### src/rtl/cond_pkg.sv
// Shared condition encodings and flag bit positions for the condition handler.
package cond_pkg;

  localparam logic [3:0] COND_EQ = 4'b0000;
  localparam logic [3:0] COND_NE = 4'b0001;
  localparam logic [3:0] COND_CS = 4'b0010;
  localparam logic [3:0] COND_CC = 4'b0011;
  localparam logic [3:0] COND_MI = 4'b0100;
  localparam logic [3:0] COND_PL = 4'b0101;
  localparam logic [3:0] COND_VS = 4'b0110;
  localparam logic [3:0] COND_VC = 4'b0111;
  localparam logic [3:0] COND_HI = 4'b1000;
  localparam logic [3:0] COND_LS = 4'b1001;
  localparam logic [3:0] COND_GE = 4'b1010;
  localparam logic [3:0] COND_LT = 4'b1011;
  localparam logic [3:0] COND_GT = 4'b1100;
  localparam logic [3:0] COND_LE = 4'b1101;
  localparam logic [3:0] COND_AL = 4'b1110;
  localparam logic [3:0] COND_NV = 4'b1111;

  localparam int FLAG_N = 3;
  localparam int FLAG_Z = 2;
  localparam int FLAG_C = 1;
  localparam int FLAG_V = 0;

endpackage

### src/rtl/condition_handler_if.sv
// Pipeline-side signal bundle of the condition handler (ID/EX inputs, PC/flush controls out).
interface condition_handler_if;
  logic [3:0] cond;
  logic [3:0] alu_flags;
  logic       store_cc;
  logic       id_b;
  logic       id_bl;
  logic [3:0] cc;
  logic       cond_true;
  logic       branch;
  logic       branch_link;
  logic       stall;
  logic       nop_ex;

  modport master (
    output cond, alu_flags, store_cc, id_b, id_bl,
    input  cc, cond_true, branch, branch_link, stall, nop_ex
  );

  modport slave (
    input  cond, alu_flags, store_cc, id_b, id_bl,
    output cc, cond_true, branch, branch_link, stall, nop_ex
  );
endinterface

### src/rtl/cond_eval.sv
// Combinational evaluation of a 4-bit condition code against {N,Z,C,V}.
module cond_eval
  import cond_pkg::*;
(
  input  logic [3:0] cond,
  input  logic [3:0] flags,
  output logic       cond_true
);

  logic n, z, c, v;

  assign n = flags[FLAG_N];
  assign z = flags[FLAG_Z];
  assign c = flags[FLAG_C];
  assign v = flags[FLAG_V];

  always_comb begin
    cond_true = 1'b0;
    case (cond)
      COND_EQ: cond_true = z;
      COND_NE: cond_true = !z;
      COND_CS: cond_true = c;
      COND_CC: cond_true = !c;
      COND_MI: cond_true = n;
      COND_PL: cond_true = !n;
      COND_VS: cond_true = v;
      COND_VC: cond_true = !v;
      COND_HI: cond_true = c & !z;
      COND_LS: cond_true = !c | z;
      COND_GE: cond_true = (n == v);
      COND_LT: cond_true = (n != v);
      COND_GT: cond_true = !z & (n == v);
      COND_LE: cond_true = z | (n != v);
      COND_AL: cond_true = 1'b1;
      default: cond_true = 1'b0;
    endcase
  end

endmodule

### src/rtl/condition_handler.sv
// Flag register plus branch/stall/squash control for the ID stage.
// Build option CC_BYPASS_EN forwards EX-stage flags instead of stalling.
module condition_handler
  import cond_pkg::*;
#(
  parameter logic [3:0] RESET_FLAGS = 4'b0000
) (
  input  logic                  clk,
  input  logic                  reset_n,
  condition_handler_if.slave    bus
);

  logic [3:0] cc_q;
  logic [3:0] eff_flags;
  logic       cond_true;
  logic       stall;

  always_ff @(posedge clk or negedge reset_n) begin
    if (!reset_n) begin
      cc_q <= RESET_FLAGS;
    end else if (bus.store_cc) begin
      cc_q <= bus.alu_flags;
    end
  end

`ifdef CC_BYPASS_EN
  assign eff_flags = bus.store_cc ? bus.alu_flags : cc_q;
  assign stall     = 1'b0;
`else
  // AL never depends on flags, so it can proceed past a flag-setting EX instruction.
  assign eff_flags = cc_q;
  assign stall     = bus.store_cc & (bus.cond != COND_AL);
`endif

  cond_eval u_cond_eval (
    .cond      (bus.cond),
    .flags     (eff_flags),
    .cond_true (cond_true)
  );

  assign bus.cc          = cc_q;
  assign bus.cond_true   = cond_true;
  assign bus.stall       = stall;
  assign bus.branch      = bus.id_b  & cond_true & !stall;
  assign bus.branch_link = bus.id_bl & cond_true & !stall;
  assign bus.nop_ex      = !cond_true & !stall;

endmodule

### src/flat_wrapper.sv
// flat-port wrapper written by rule: the top's interface ports become plain ports
module condition_handler_flat import cond_pkg::*;
#(
  parameter logic [3:0] RESET_FLAGS = 4'b0000
)
  (clk, reset_n, bus_cond, bus_alu_flags, bus_store_cc, bus_id_b, bus_id_bl, bus_cc, bus_cond_true, bus_branch, bus_branch_link, bus_stall, bus_nop_ex);
  condition_handler_if bus_i ();
  input  logic clk;
  input  logic reset_n;
  input wire logic [$bits(bus_i.cond)-1:0] bus_cond;
  input wire logic [$bits(bus_i.alu_flags)-1:0] bus_alu_flags;
  input wire logic [$bits(bus_i.store_cc)-1:0] bus_store_cc;
  input wire logic [$bits(bus_i.id_b)-1:0] bus_id_b;
  input wire logic [$bits(bus_i.id_bl)-1:0] bus_id_bl;
  output wire logic [$bits(bus_i.cc)-1:0] bus_cc;
  output wire logic [$bits(bus_i.cond_true)-1:0] bus_cond_true;
  output wire logic [$bits(bus_i.branch)-1:0] bus_branch;
  output wire logic [$bits(bus_i.branch_link)-1:0] bus_branch_link;
  output wire logic [$bits(bus_i.stall)-1:0] bus_stall;
  output wire logic [$bits(bus_i.nop_ex)-1:0] bus_nop_ex;
  assign bus_i.cond = bus_cond;
  assign bus_i.alu_flags = bus_alu_flags;
  assign bus_i.store_cc = bus_store_cc;
  assign bus_i.id_b = bus_id_b;
  assign bus_i.id_bl = bus_id_bl;
  assign bus_cc = bus_i.cc;
  assign bus_cond_true = bus_i.cond_true;
  assign bus_branch = bus_i.branch;
  assign bus_branch_link = bus_i.branch_link;
  assign bus_stall = bus_i.stall;
  assign bus_nop_ex = bus_i.nop_ex;
  condition_handler #(.RESET_FLAGS(RESET_FLAGS)) u_core (.clk(clk), .reset_n(reset_n), .bus(bus_i));
endmodule
### config.mk
export PLATFORM = ihp-sg13g2
export DESIGN_NAME = condition_handler_flat
export DESIGN_NICKNAME = d
export VERILOG_FILES = /design/src/rtl/cond_pkg.sv /design/src/rtl/condition_handler_if.sv /design/src/rtl/cond_eval.sv /design/src/rtl/condition_handler.sv /design/src/flat_wrapper.sv
export SDC_FILE = /design/constraint.sdc
export NUM_CORES = 1
export LEC_CHECK = 0
export ABC_CLOCK_PERIOD_IN_PS = 1600
export BUFFER_PORTS_ARGS = -buffer_cell sg13g2_buf_2
export CORE_AREA = 18 18 81 84
export CTS_CLUSTER_DIAMETER = 200
export DETAILED_ROUTE_END_ITERATION = 10
export DIE_AREA = 0 0 99 102
export PLACE_DENSITY = 0.35
export SYNTH_ARGS = -nofsm -noshare
export SYNTH_HDL_FRONTEND = slang
export SYNTH_HIERARCHICAL = 1
export SYNTH_SLANG_ARGS = --single-unit
### constraint.sdc
create_clock -name clk -period 1.6 [get_ports clk]
set_input_delay 0.08 -clock clk [delete_from_list [all_inputs] [get_ports clk]]
set_output_delay 0.08 -clock clk [all_outputs]
set_load 0.02 [all_outputs]
### ihp-sg13g2_excerpts/config.mk
# Excerpt of ihp-sg13g2/config.mk
# A value set with ?= is a default, which the design's own settings replace.
export DONT_USE_CELLS += \
sg13g2_lgcp_1 \
sg13g2_sighold \
sg13g2_slgcp_1 \
sg13g2_dfrbp_2
export IO_PLACER_V ?= Metal2
export IO_PLACER_H ?= Metal3
export MIN_ROUTING_LAYER    ?= Metal2
export MAX_ROUTING_LAYER    ?= Metal5
### ihp-sg13g2_excerpts/tech.lef
# Excerpt of ihp-sg13g2/lef/sg13g2_tech.lef
LAYER Metal2
  TYPE ROUTING ;
  DIRECTION VERTICAL ;
  PITCH 0.48 ;
  WIDTH 0.20 ;
END Metal2
LAYER Metal3
  TYPE ROUTING ;
  DIRECTION HORIZONTAL ;
  PITCH 0.42 ;
  WIDTH 0.20 ;
END Metal3
LAYER Metal4
  TYPE ROUTING ;
  DIRECTION VERTICAL ;
  PITCH 0.48 ;
  WIDTH 0.20 ;
END Metal4
LAYER Metal5
  TYPE ROUTING ;
  DIRECTION HORIZONTAL ;
  PITCH 0.42 ;
  WIDTH 0.20 ;
END Metal5
# Excerpt of ihp-sg13g2/lef/sg13g2_stdcell.lef
SITE CoreSite
  CLASS CORE ;
  SIZE 0.48 BY 3.78 ;
END CoreSite
### ihp-sg13g2_excerpts/setRC.tcl
# Excerpt of ihp-sg13g2/setRC.tcl
# Resistance in kohm and capacitance in pF, per um of wire. Final timing uses extracted values instead.
set_layer_rc -layer Metal2 -resistance 2.53519E-03 -capacitance 1.69121E-04
set_layer_rc -layer Metal3 -resistance 1.54329E-03 -capacitance 1.82832E-04
set_layer_rc -layer Metal4 -resistance 6.31424E-04 -capacitance 1.66454E-04
set_layer_rc -layer Metal5 -resistance 6.84051E-04 -capacitance 8.57431E-05
set_wire_rc -signal -resistance 2.07259E-03 -capacitance 1.73072E-04
set_wire_rc -clock -resistance 2.48603E-03 -capacitance 1.44812E-04
### ihp-sg13g2_excerpts/cells.lib
/* An excerpt, not the whole library; the values are those that the flow read. It holds, for a
   selection of cell families, the type with the most total area after synthesis. It also covers
   part of the worst setup path after layout. Some of that path's arcs have their delay table, with
   only the index points near the path's slews and loads. Where several tables fit an arc's edges,
   the slowest sets its delay; tables that set no delay on this path are left out. Further tables
   are examples, with their first few index points only. Everything else is left out. */
/* ihp-sg13g2/lib/sg13g2_stdcell_typ_1p20V_25C.lib */
library (sg13g2_stdcell_typ_1p20V_25C) {
  delay_model : table_lookup;
  capacitive_load_unit (1,pf);
  leakage_power_unit : "1pW";
  time_unit : "1ns";
  voltage_unit : "1V";
  input_threshold_pct_fall : 50;
  input_threshold_pct_rise : 50;
  nom_temperature : 25;
  nom_voltage : 1.2;
  output_threshold_pct_fall : 50;
  output_threshold_pct_rise : 50;
  slew_lower_threshold_pct_fall : 20;
  slew_lower_threshold_pct_rise : 20;
  slew_upper_threshold_pct_fall : 80;
  slew_upper_threshold_pct_rise : 80;
  operating_conditions (sg13g2_stdcell_typ_1p20V_25C) {
    process : 1;
    temperature : 25;
    voltage : 1.2;
  }
  power_lut_template (POWER_7x7ds1) {
    variable_1 : input_transition_time;
    variable_2 : total_output_net_capacitance;
  }
  lu_table_template (TIMING_DELAY_7x7ds1) {
    variable_1 : input_net_transition;
    variable_2 : total_output_net_capacitance;
  }
  power_lut_template (passive_POWER_7x1ds1) {
    variable_1 : input_transition_time;
  }
  cell (sg13g2_a221oi_1) {
    area : 14.5152;
    pin (Y) {
      direction : "output";
      function : "!((A1*A2)+(B1*B2)+C1)";
      max_capacitance : 0.3;
      timing () {
        related_pin : "A2";
        timing_sense : negative_unate;
        timing_type : combinational;
        when : "(A1 * B1 * !B2 * !C1)";
        cell_rise (TIMING_DELAY_7x7ds1) {
          index_1 ("0.0186, 0.0966, 0.174");
          index_2 ("0.001, 0.0234");
          values ( \
            "0.118621, 0.318279", \
            "0.148888, 0.349803", \
            "0.16945, 0.373222" \
          );
        }
      }
    }
    pin (A1) {
      direction : "input";
      capacitance : 0.00296655;
    }
    pin (A2) {
      direction : "input";
      capacitance : 0.00300247;
    }
    pin (B1) {
      direction : "input";
      capacitance : 0.00292453;
    }
    pin (B2) {
      direction : "input";
      capacitance : 0.00302059;
    }
    pin (C1) {
      direction : "input";
      capacitance : 0.0028559;
    }
  }
  cell (sg13g2_and3_1) {
    area : 12.7008;
    pin (X) {
      direction : "output";
      function : "(A*B*C)";
      max_capacitance : 0.3;
      timing () {
        related_pin : "A";
        timing_sense : positive_unate;
        timing_type : combinational;
        cell_rise (TIMING_DELAY_7x7ds1) {
          index_1 ("0.0966, 0.174");
          index_2 ("0.001, 0.0234, 0.039");
          values ( \
            "0.1217, 0.197818, 0.242069", \
            "0.144849, 0.222502, 0.266775" \
          );
        }
      }
    }
    pin (A) {
      direction : "input";
      capacitance : 0.00253572;
    }
    pin (B) {
      direction : "input";
      capacitance : 0.00251441;
    }
    pin (C) {
      direction : "input";
      capacitance : 0.00252248;
    }
  }
  cell (sg13g2_buf_2) {
    area : 9.072;
    pin (X) {
      direction : "output";
      function : "A";
      max_capacitance : 0.6;
      timing () {
        related_pin : "A";
        timing_sense : positive_unate;
        timing_type : combinational;
        cell_rise (TIMING_DELAY_7x7ds1) {
          index_1 ("0.0186, 0.0966, 0.174");
          index_2 ("0.001, 0.0468, 0.078");
          values ( \
            "0.0560683, 0.126202, 0.169967", \
            "0.0935084, 0.164723, 0.20844", \
            "0.117733, 0.190429, 0.234213" \
          );
        }
      }
    }
    pin (A) {
      direction : "input";
      capacitance : 0.00261926;
    }
  }
  cell (sg13g2_dfrbpq_1) {
    area : 48.9888;
    cell_leakage_power : 510.516;
    pin (Q) {
      direction : "output";
      function : "IQ";
      max_capacitance : 0.3;
      timing () {
        related_pin : "CLK";
        timing_sense : non_unate;
        timing_type : rising_edge;
        cell_rise (TIMING_DELAY_7x7ds1) {
          index_1 ("0.0186, 0.0966");
          index_2 ("0.001, 0.0234");
          values ( \
            "0.156312, 0.221556", \
            "0.193883, 0.259702" \
          );
        }
      }
    }
    pin (CLK) {
      direction : "input";
      capacitance : 0.00276968;
      internal_power () {
        rise_power (passive_POWER_7x1ds1) {
          index_1 ("0.0186, 0.0966, 0.174");
          values ( \
            "0.0110468, 0.0106605, 0.0106869" \
          );
        }
      }
    }
    pin (D) {
      direction : "input";
      capacitance : 0.00141962;
    }
    pin (RESET_B) {
      direction : "input";
      capacitance : 0.00508666;
    }
    ff (IQ,IQN) {
      clear : "RESET_B'";
      clocked_on : "CLK";
      next_state : "D";
    }
  }
  cell (sg13g2_mux2_1) {
    area : 18.144;
    cell_leakage_power : 246.339;
    pin (X) {
      direction : "output";
      function : "(!S*A0)+(S*A1)";
      max_capacitance : 0.3;
      internal_power () {
        related_pin : "S";
        rise_power (POWER_7x7ds1) {
          index_1 ("0.0186, 0.0966");
          index_2 ("0.001, 0.0234");
          values ( \
            "0.00907677, 0.00945737", \
            "0.00898543, 0.00934673" \
          );
        }
      }
    }
    pin (A0) {
      direction : "input";
      capacitance : 0.00278055;
    }
    pin (A1) {
      direction : "input";
      capacitance : 0.00288461;
    }
    pin (S) {
      direction : "input";
      capacitance : 0.00505031;
    }
  }
  cell (sg13g2_nor2_1) {
    area : 7.2576;
    pin (Y) {
      direction : "output";
      function : "!(A+B)";
      max_capacitance : 0.3;
      timing () {
        related_pin : "B";
        timing_sense : negative_unate;
        timing_type : combinational;
        cell_fall (TIMING_DELAY_7x7ds1) {
          index_1 ("0.0186, 0.0966, 0.174");
          index_2 ("0.001, 0.0234, 0.039");
          values ( \
            "0.0219387, 0.0737406, 0.108211", \
            "0.0431965, 0.119781, 0.157191", \
            "0.0545436, 0.154157, 0.198188" \
          );
        }
      }
    }
    pin (A) {
      direction : "input";
      capacitance : 0.00304068;
    }
    pin (B) {
      direction : "input";
      capacitance : 0.00291906;
    }
  }
  cell (sg13g2_nor2b_1) {
    area : 9.072;
    cell_leakage_power : 130.258;
    pin (Y) {
      direction : "output";
      function : "!(A+!B_N)";
      max_capacitance : 0.3;
    }
    pin (A) {
      direction : "input";
      capacitance : 0.00292348;
    }
    pin (B_N) {
      direction : "input";
      capacitance : 0.00226593;
    }
  }
  cell (sg13g2_o21ai_1) {
    area : 9.072;
    pin (Y) {
      direction : "output";
      function : "!((A1+A2)*B1)";
      max_capacitance : 0.3;
      timing () {
        related_pin : "A2";
        timing_sense : negative_unate;
        timing_type : combinational;
        cell_fall (TIMING_DELAY_7x7ds1) {
          index_1 ("0.0186, 0.0966, 0.174");
          index_2 ("0.001, 0.0234");
          values ( \
            "0.0393224, 0.133673", \
            "0.0625656, 0.168741", \
            "0.0752713, 0.197652" \
          );
        }
      }
    }
    pin (A1) {
      direction : "input";
      capacitance : 0.00337155;
    }
    pin (A2) {
      direction : "input";
      capacitance : 0.0033406;
    }
    pin (B1) {
      direction : "input";
      capacitance : 0.00320963;
    }
  }
  cell (sg13g2_xnor2_1) {
    area : 14.5152;
    cell_leakage_power : 194.767;
    pin (Y) {
      direction : "output";
      function : "!(A^B)";
      max_capacitance : 0.3;
      timing () {
        related_pin : "A";
        timing_sense : non_unate;
        timing_type : combinational;
        cell_rise (TIMING_DELAY_7x7ds1) {
          index_1 ("0.0186, 0.0966, 0.174");
          index_2 ("0.001, 0.0234, 0.039");
          values ( \
            "0.0543961, 0.186415, 0.276347", \
            "0.0819378, 0.218583, 0.308879", \
            "0.0990472, 0.246367, 0.337443" \
          );
        }
      }
    }
    pin (A) {
      direction : "input";
      capacitance : 0.00562179;
    }
    pin (B) {
      direction : "input";
      capacitance : 0.00508831;
    }
  }
}
Word level (Yosys, flattened, before mapping):

Index checks and enable logic that the tools add are counted.

* flip-flop bits (word level): 4
* bits of input ports: 13
* output and inout bits: 9
* logic and storage cells: 36

* eq/ne operators: 17
* mux-type cells: 1
* bitwise logic cells: 10
* reduce and logical (&&, ||, !) cells: 7

Operators by type and width (number)
* $eq A4 B4 Y1 const B: 7
* $eq A4 B3 Y1 const B: 4
* $pmux W1 S15: 1
* $and A1 B1 Y1: 8
* $eq A4 B2 Y1 const B: 2
* $logic_not A1 Y1: 6
* $eq A4 B1 Y1 const B: 1
* $logic_not A4 Y1: 1
* $ne A4 B4 Y1 const B: 1
* $or A1 B1 Y1: 2
* $eq A1 B1 Y1: 1
* $ne A1 B1 Y1: 1

Longest topological paths before layout:

* depth after elaboration: 5
* depth in mapped cells: 6
* gate-level depth less buffers: 6

Hierarchy:

Netlist, hierarchy kept.

Modules (own cells, without submodules)
* condition_handler: times used 1, cells an instance 15, area an instance 333.8 um^2, seq. area each 196.0 um^2
* cond_eval: times used 1, cells an instance 14, area an instance 137.9 um^2, seq. area each 0.0 um^2

Worst setup path after synthesis:

Ideal clock, no wire load.

* path kind: register to output
* start point: register u_core.cc_q[0] (netlist: u_core/bus.cc[0])
* end point: output bus_branch
* data arrival time: 1.090 ns
* path slack: 0.430 ns
* cell stages (with the launch flop): 7
* cell sequence: dfrbpq_1 > xnor2_1 > o21ai_1 > a221oi_1 > nor2_1 > xnor2_1 > and3_1

* cells in the longest elaborated chain, start to end: 5
* elaborated cells on any way between the ends: 8
* classes of those cells: eq/ne (2); mux (1); bitwise (4); reduce/logical (1)

Ends and longest elaborated chain
* start, declared: RTL line condition_handler.sv:13 `logic [3:0] cc_q;`
* start signal, assigned: RTL line condition_handler.sv:22 `cc_q <= bus.alu_flags;`
* $ne A1 B1 Y1 / $eq A1 B1 Y1 (equally long branches)
* $or A1 B1 Y1 / $and A1 B1 Y1 (equally long branches): RTL line cond_eval.sv:33, cond_eval.sv:32
* $pmux W1 S15 *: RTL line cond_eval.sv:19 `case (cond)`
* net bus_cond_true: RTL line flat_wrapper.sv:16 `output wire logic [$bits(bus_i.cond_true)-1:0] bus_cond_true;`
* $and A1 B1 Y1 * (2 in a row): RTL line condition_handler.sv:44 `assign bus.branch = bus.id_b & cond_true & !stall;`
* end, declared: RTL line flat_wrapper.sv:17 `output wire logic [$bits(bus_i.branch)-1:0] bus_branch;`

The timed path passes the listed nets; every way through them passes the cells marked *.

Final worst setup path:

* start point: register u_core.cc_q[0] (netlist: u_core/bus.cc[0])
* end point: output bus_branch_link

* cells in the longest elaborated chain, start to end: 5
* elaborated cells on any way between the ends: 8
* classes of those cells: eq/ne (2); mux (1); bitwise (4); reduce/logical (1)

Ends and longest elaborated chain
* $ne A1 B1 Y1 / $eq A1 B1 Y1 (equally long branches)
* $or A1 B1 Y1 / $and A1 B1 Y1 (equally long branches): RTL line cond_eval.sv:33, cond_eval.sv:32
* $pmux W1 S15 *: RTL line cond_eval.sv:19
* $and A1 B1 Y1 * (2 in a row): RTL line condition_handler.sv:45 `assign bus.branch_link = bus.id_bl & cond_true & !stall;`
* end, declared: RTL line flat_wrapper.sv:18 `output wire logic [$bits(bus_i.branch_link)-1:0] bus_branch_link;`

Every way passes the cells marked *; elsewhere a longest branch is shown, timed or not.

The excerpt's cells in the synthesized netlist:

Cells by type
* dfrbpq_1: number 4, area of all instances 196.0 um^2
* mux2_1: number 4, area of all instances 72.6 um^2
* xnor2_1: number 2, area of all instances 29.0 um^2
* nor2b_1: number 3, area of all instances 27.2 um^2
* and3_1: number 2, area of all instances 25.4 um^2
* o21ai_1: number 2, area of all instances 18.1 um^2
* a221oi_1: number 1, area of all instances 14.5 um^2
* nor2_1: number 1, area of all instances 7.3 um^2
* types not in the excerpt (6): number 10, area of all instances 81.6 um^2
* total: number 29, area of all instances 471.7 um^2

Worst setup path after layout, arc by arc:

With extracted wires. A load is pins plus wire; the timer also models wire resistance, so a delay can differ from the table's value at that load.

* path kind: register to output
* clock arrival at the launching flip-flop: 0.1349 ns

Arc by arc
* dfrbpq_1: pins CLK -> Q, transitions rise -> rise, input wire delay 0.0000 ns, input transition 0.0285 ns, load capacitance 0.0178 pF, arc delay 0.2100 ns, output arrival 0.3448 ns
* xnor2_1: pins A -> Y, transitions rise -> rise, input wire delay 0.0002 ns, input transition 0.0800 ns, load capacitance 0.0084 pF, arc delay 0.1212 ns, output arrival 0.4662 ns
* o21ai_1: pins A2 -> Y, transitions rise -> fall, input wire delay 0.0001 ns, input transition 0.1031 ns, load capacitance 0.0037 pF, arc delay 0.0764 ns, output arrival 0.5427 ns
* a221oi_1: pins A2 -> Y, transitions fall -> rise, input wire delay 0.0000 ns, input transition 0.0456 ns, load capacitance 0.0041 pF, arc delay 0.1568 ns, output arrival 0.6995 ns
* nor2_1: pins B -> Y, transitions rise -> fall, input wire delay 0.0000 ns, input transition 0.1195 ns, load capacitance 0.0063 pF, arc delay 0.0662 ns, output arrival 0.7657 ns
* xnor2_1: pins B -> Y, transitions fall -> rise, input wire delay 0.0001 ns, input transition 0.0491 ns, load capacitance 0.0160 pF, arc delay 0.1492 ns, output arrival 0.9149 ns
* and3_1: pins A -> X, transitions rise -> rise, input wire delay 0.0001 ns, input transition 0.1598 ns, load capacitance 0.0034 pF, arc delay 0.1487 ns, output arrival 1.0638 ns
* buf_2: pins A -> X, transitions rise -> rise, input wire delay 0.0000 ns, input transition 0.0366 ns, load capacitance 0.0238 pF, arc delay 0.0995 ns, output arrival 1.1633 ns

* data arrival time: 1.1638 ns
* required time: 1.5200 ns
* path slack: 0.3562 ns

==> summary.txt <==
status: finished clean
sw frac: 24.3%
final slew viol count: 0
Min-Delay Path Class: primary input to flip-flop
yosys warns: 5
worst r2r path cells: 1
Worst-Margin Slew: 0.187 ns
Post-DP HPWL: 1160 µm
CORE AREA: 4010 µm²
setup violators final: 0
# port buffers: 21
Hold Slack: 0.132 ns
first-pass GRT wire length: 2030 µm
Worst path max stage delay: 0.21 ns
Tot GR Track Use: 1.99%
die area: 10100 µm²
net switching power: 69.7 µW
Worst Path Max Fanout: 4
share of cells above drive strength 1: 45.3%
CTS resizes: 0
antenna violations before repair: 0
Post-Syn Nets: 42
area leader, netlist: dfrbpq_1
unrepaired setup endpoints after global routing: false
Leakage: 209 nW
Min-Delay Endpoint: u_core/bus.cc[0]
Fill cells: 305
Max VDD drop: 1800 µV
synth-to-layout area growth: 46.2%
synth top area cells: dfrbpq_1, mux2_1, xnor2_1, nor2b_1, and3_1
most frequent cells in the layout: buf_2, mux2_1, dfrbpq_1, inv_1, nor2b_1
Initial Utilization: 11.8%
Via Count: 283
Tcrit/Tclk final: 77.7%
fmax: 0.804 GHz
hold path start: bus_alu_flags[0]
maximum root-to-sink buffer count: 2
total CTS buffers: 3
Synth Cell Area: 472 µm²
P per Cell Area: 416 nW/µm²
#FFs+latches synth: 4
Rows: 17
Setup Buffers After CTS: 0
Critical Path RT: 1.52 ns
RR Endpoint: u_core/bus.cc[2]
NumNets Final: 68
Vias/cell: 5.34
crit path launch: u_core/bus.cc[0]
tap cell count: 0
max-cap viol count: 0
Mapped Cells: 29
GPL Wtd Cong: 0.495
max reg flops: 4
final hold viol count: 0
Int Pwr: 217 µW
Critical R2R Launch: u_core/bus.cc[2]
post-synth cell types: 14
Worst Path Arrival: 1.16 ns
commonest non-fill, non-tap cell in the layout: buf_2
Hold Path Cell Cnt: 2
TritonRoute pass-1 iters: 3
Ports: 22
pin count of the biggest net entering global routing: 8
Total Neg Setup Slack: 0 ns
Final ANT Viol Nets: 0
FF-to-FF setup slack: 1.16 ns
CP Capture Type: primary output
n_diodes: 0
Clk Latency, worst-skew pair: 0.13 ns
Seq/Total Area, Yosys: 41.5%
DR WL/cell: 25.5 µm
clock skew: 0 ns
CP bufs+invs: 1
H-tree Lvls: 1
Reg power frac: 52.3%
Slew HR: 92.5%
CTS tree: built
DRC Markers: 0
critical-path cell list: xnor2_1, o21ai_1, a221oi_1, nor2_1, xnor2_1, and3_1, buf_2
Yosys top cell area share: 41.5%
fin crit period: 1.24 ns
max-fanout violation count: 0
Die Ht: 102 µm
CP top delay family: XOR/XNOR gates
grt ovf: 0
CTS root buffer: buf_2
Combinational Power Share: 26.2%
Setup CP Type: flip-flop to primary output
clk slew on worst S/H paths: 0.03 ns
syn_area_per_cell: 16.3 µm²
most used cell, CP: xnor2_1
Sink Count: 4
Post-CTS Hold Buffers: 0
die width: 99 µm
number of global-route vias before repair: 309
DRT iter0 DRCs: 18
nature of the critical path startpoint: flip-flop
Clk pwr share: 21.5%
drt total wl: 1350 µm
Slowest cell on crit path: dfrbpq_1
area by class of cell:
class,count,area (µm²),area share [%]
Sequential cell,4,196,28.4
Inverter,3,16.3,2.37
Multi-Input combinational cell,22,259,37.6
Timing Repair Buffer,21,191,27.6
Clock buffer,3,27.2,3.95
per-stage QoR:
step	power, mW	instances	instance area, µm²	utilization, %	worst slack (ns)
CTS	0.290	53	689	17.2	0.347
global route	0.307	53	689	17.2	0.176
global placement	0.228	50	662	16.5	0.518
detailed placement	0.228	50	662	16.5	0.500
finish	0.287	53	689	17.2	0.356
floorplan	0.190	29	472	-	0.430
Yosys cell counts:
cell / instances
o21ai_1: 2
nor4_1: 2
inv_1: 3
nand2_1: 1
nor2_1: 1
xnor2_1: 2
and3_1: 2
a21oi_1: 2
dfrbpq_1: 4
and2_1: 1
nand2b_1: 1
mux2_1: 4
nor2b_1: 3
a221oi_1: 1
logic make-up after synthesis:
family	Yosys count	synth area share, %
flops	4	41.5
simple gates	11	22.7
buf+inv	3	3.46
mux	4	15.4
xor+xnor	2	6.15
compound gates	5	10.8
how the worst max path moves through the flow:
stage | cells after the start | to
final | 7 | bus_branch_link
after global routing | 7 | bus_branch_link
after CTS | 7 | bus_branch_link
after detailed placement | 7 | bus_branch_link
after global placement | 7 | bus_branch
after floorplan | 6 | bus_branch
routing by layer:
metal | routed length [µm] | vias up | track usage, %
Metal1 | - | 153 | -
Metal2 | 537 | 126 | 4.00
Metal3 | 805 | 4 | 3.94
Metal4 | 10 | 0 | 0
Metal5 | 0 | - | 0
power groups by stage:
stage | clock, mW | combinational [mW] | sequential (mW)
after floorplan | 0 | 0.0350 | 0.155
after global placement | 0 | 0.0765 | 0.151
after detailed placement | 0 | 0.0762 | 0.152
after CTS | 0.0627 | 0.0765 | 0.150
after global routing | 0.0723 | 0.0831 | 0.151
final | 0.0617 | 0.0754 | 0.150
No activity file was read; power rests on OpenSTA's default activity.
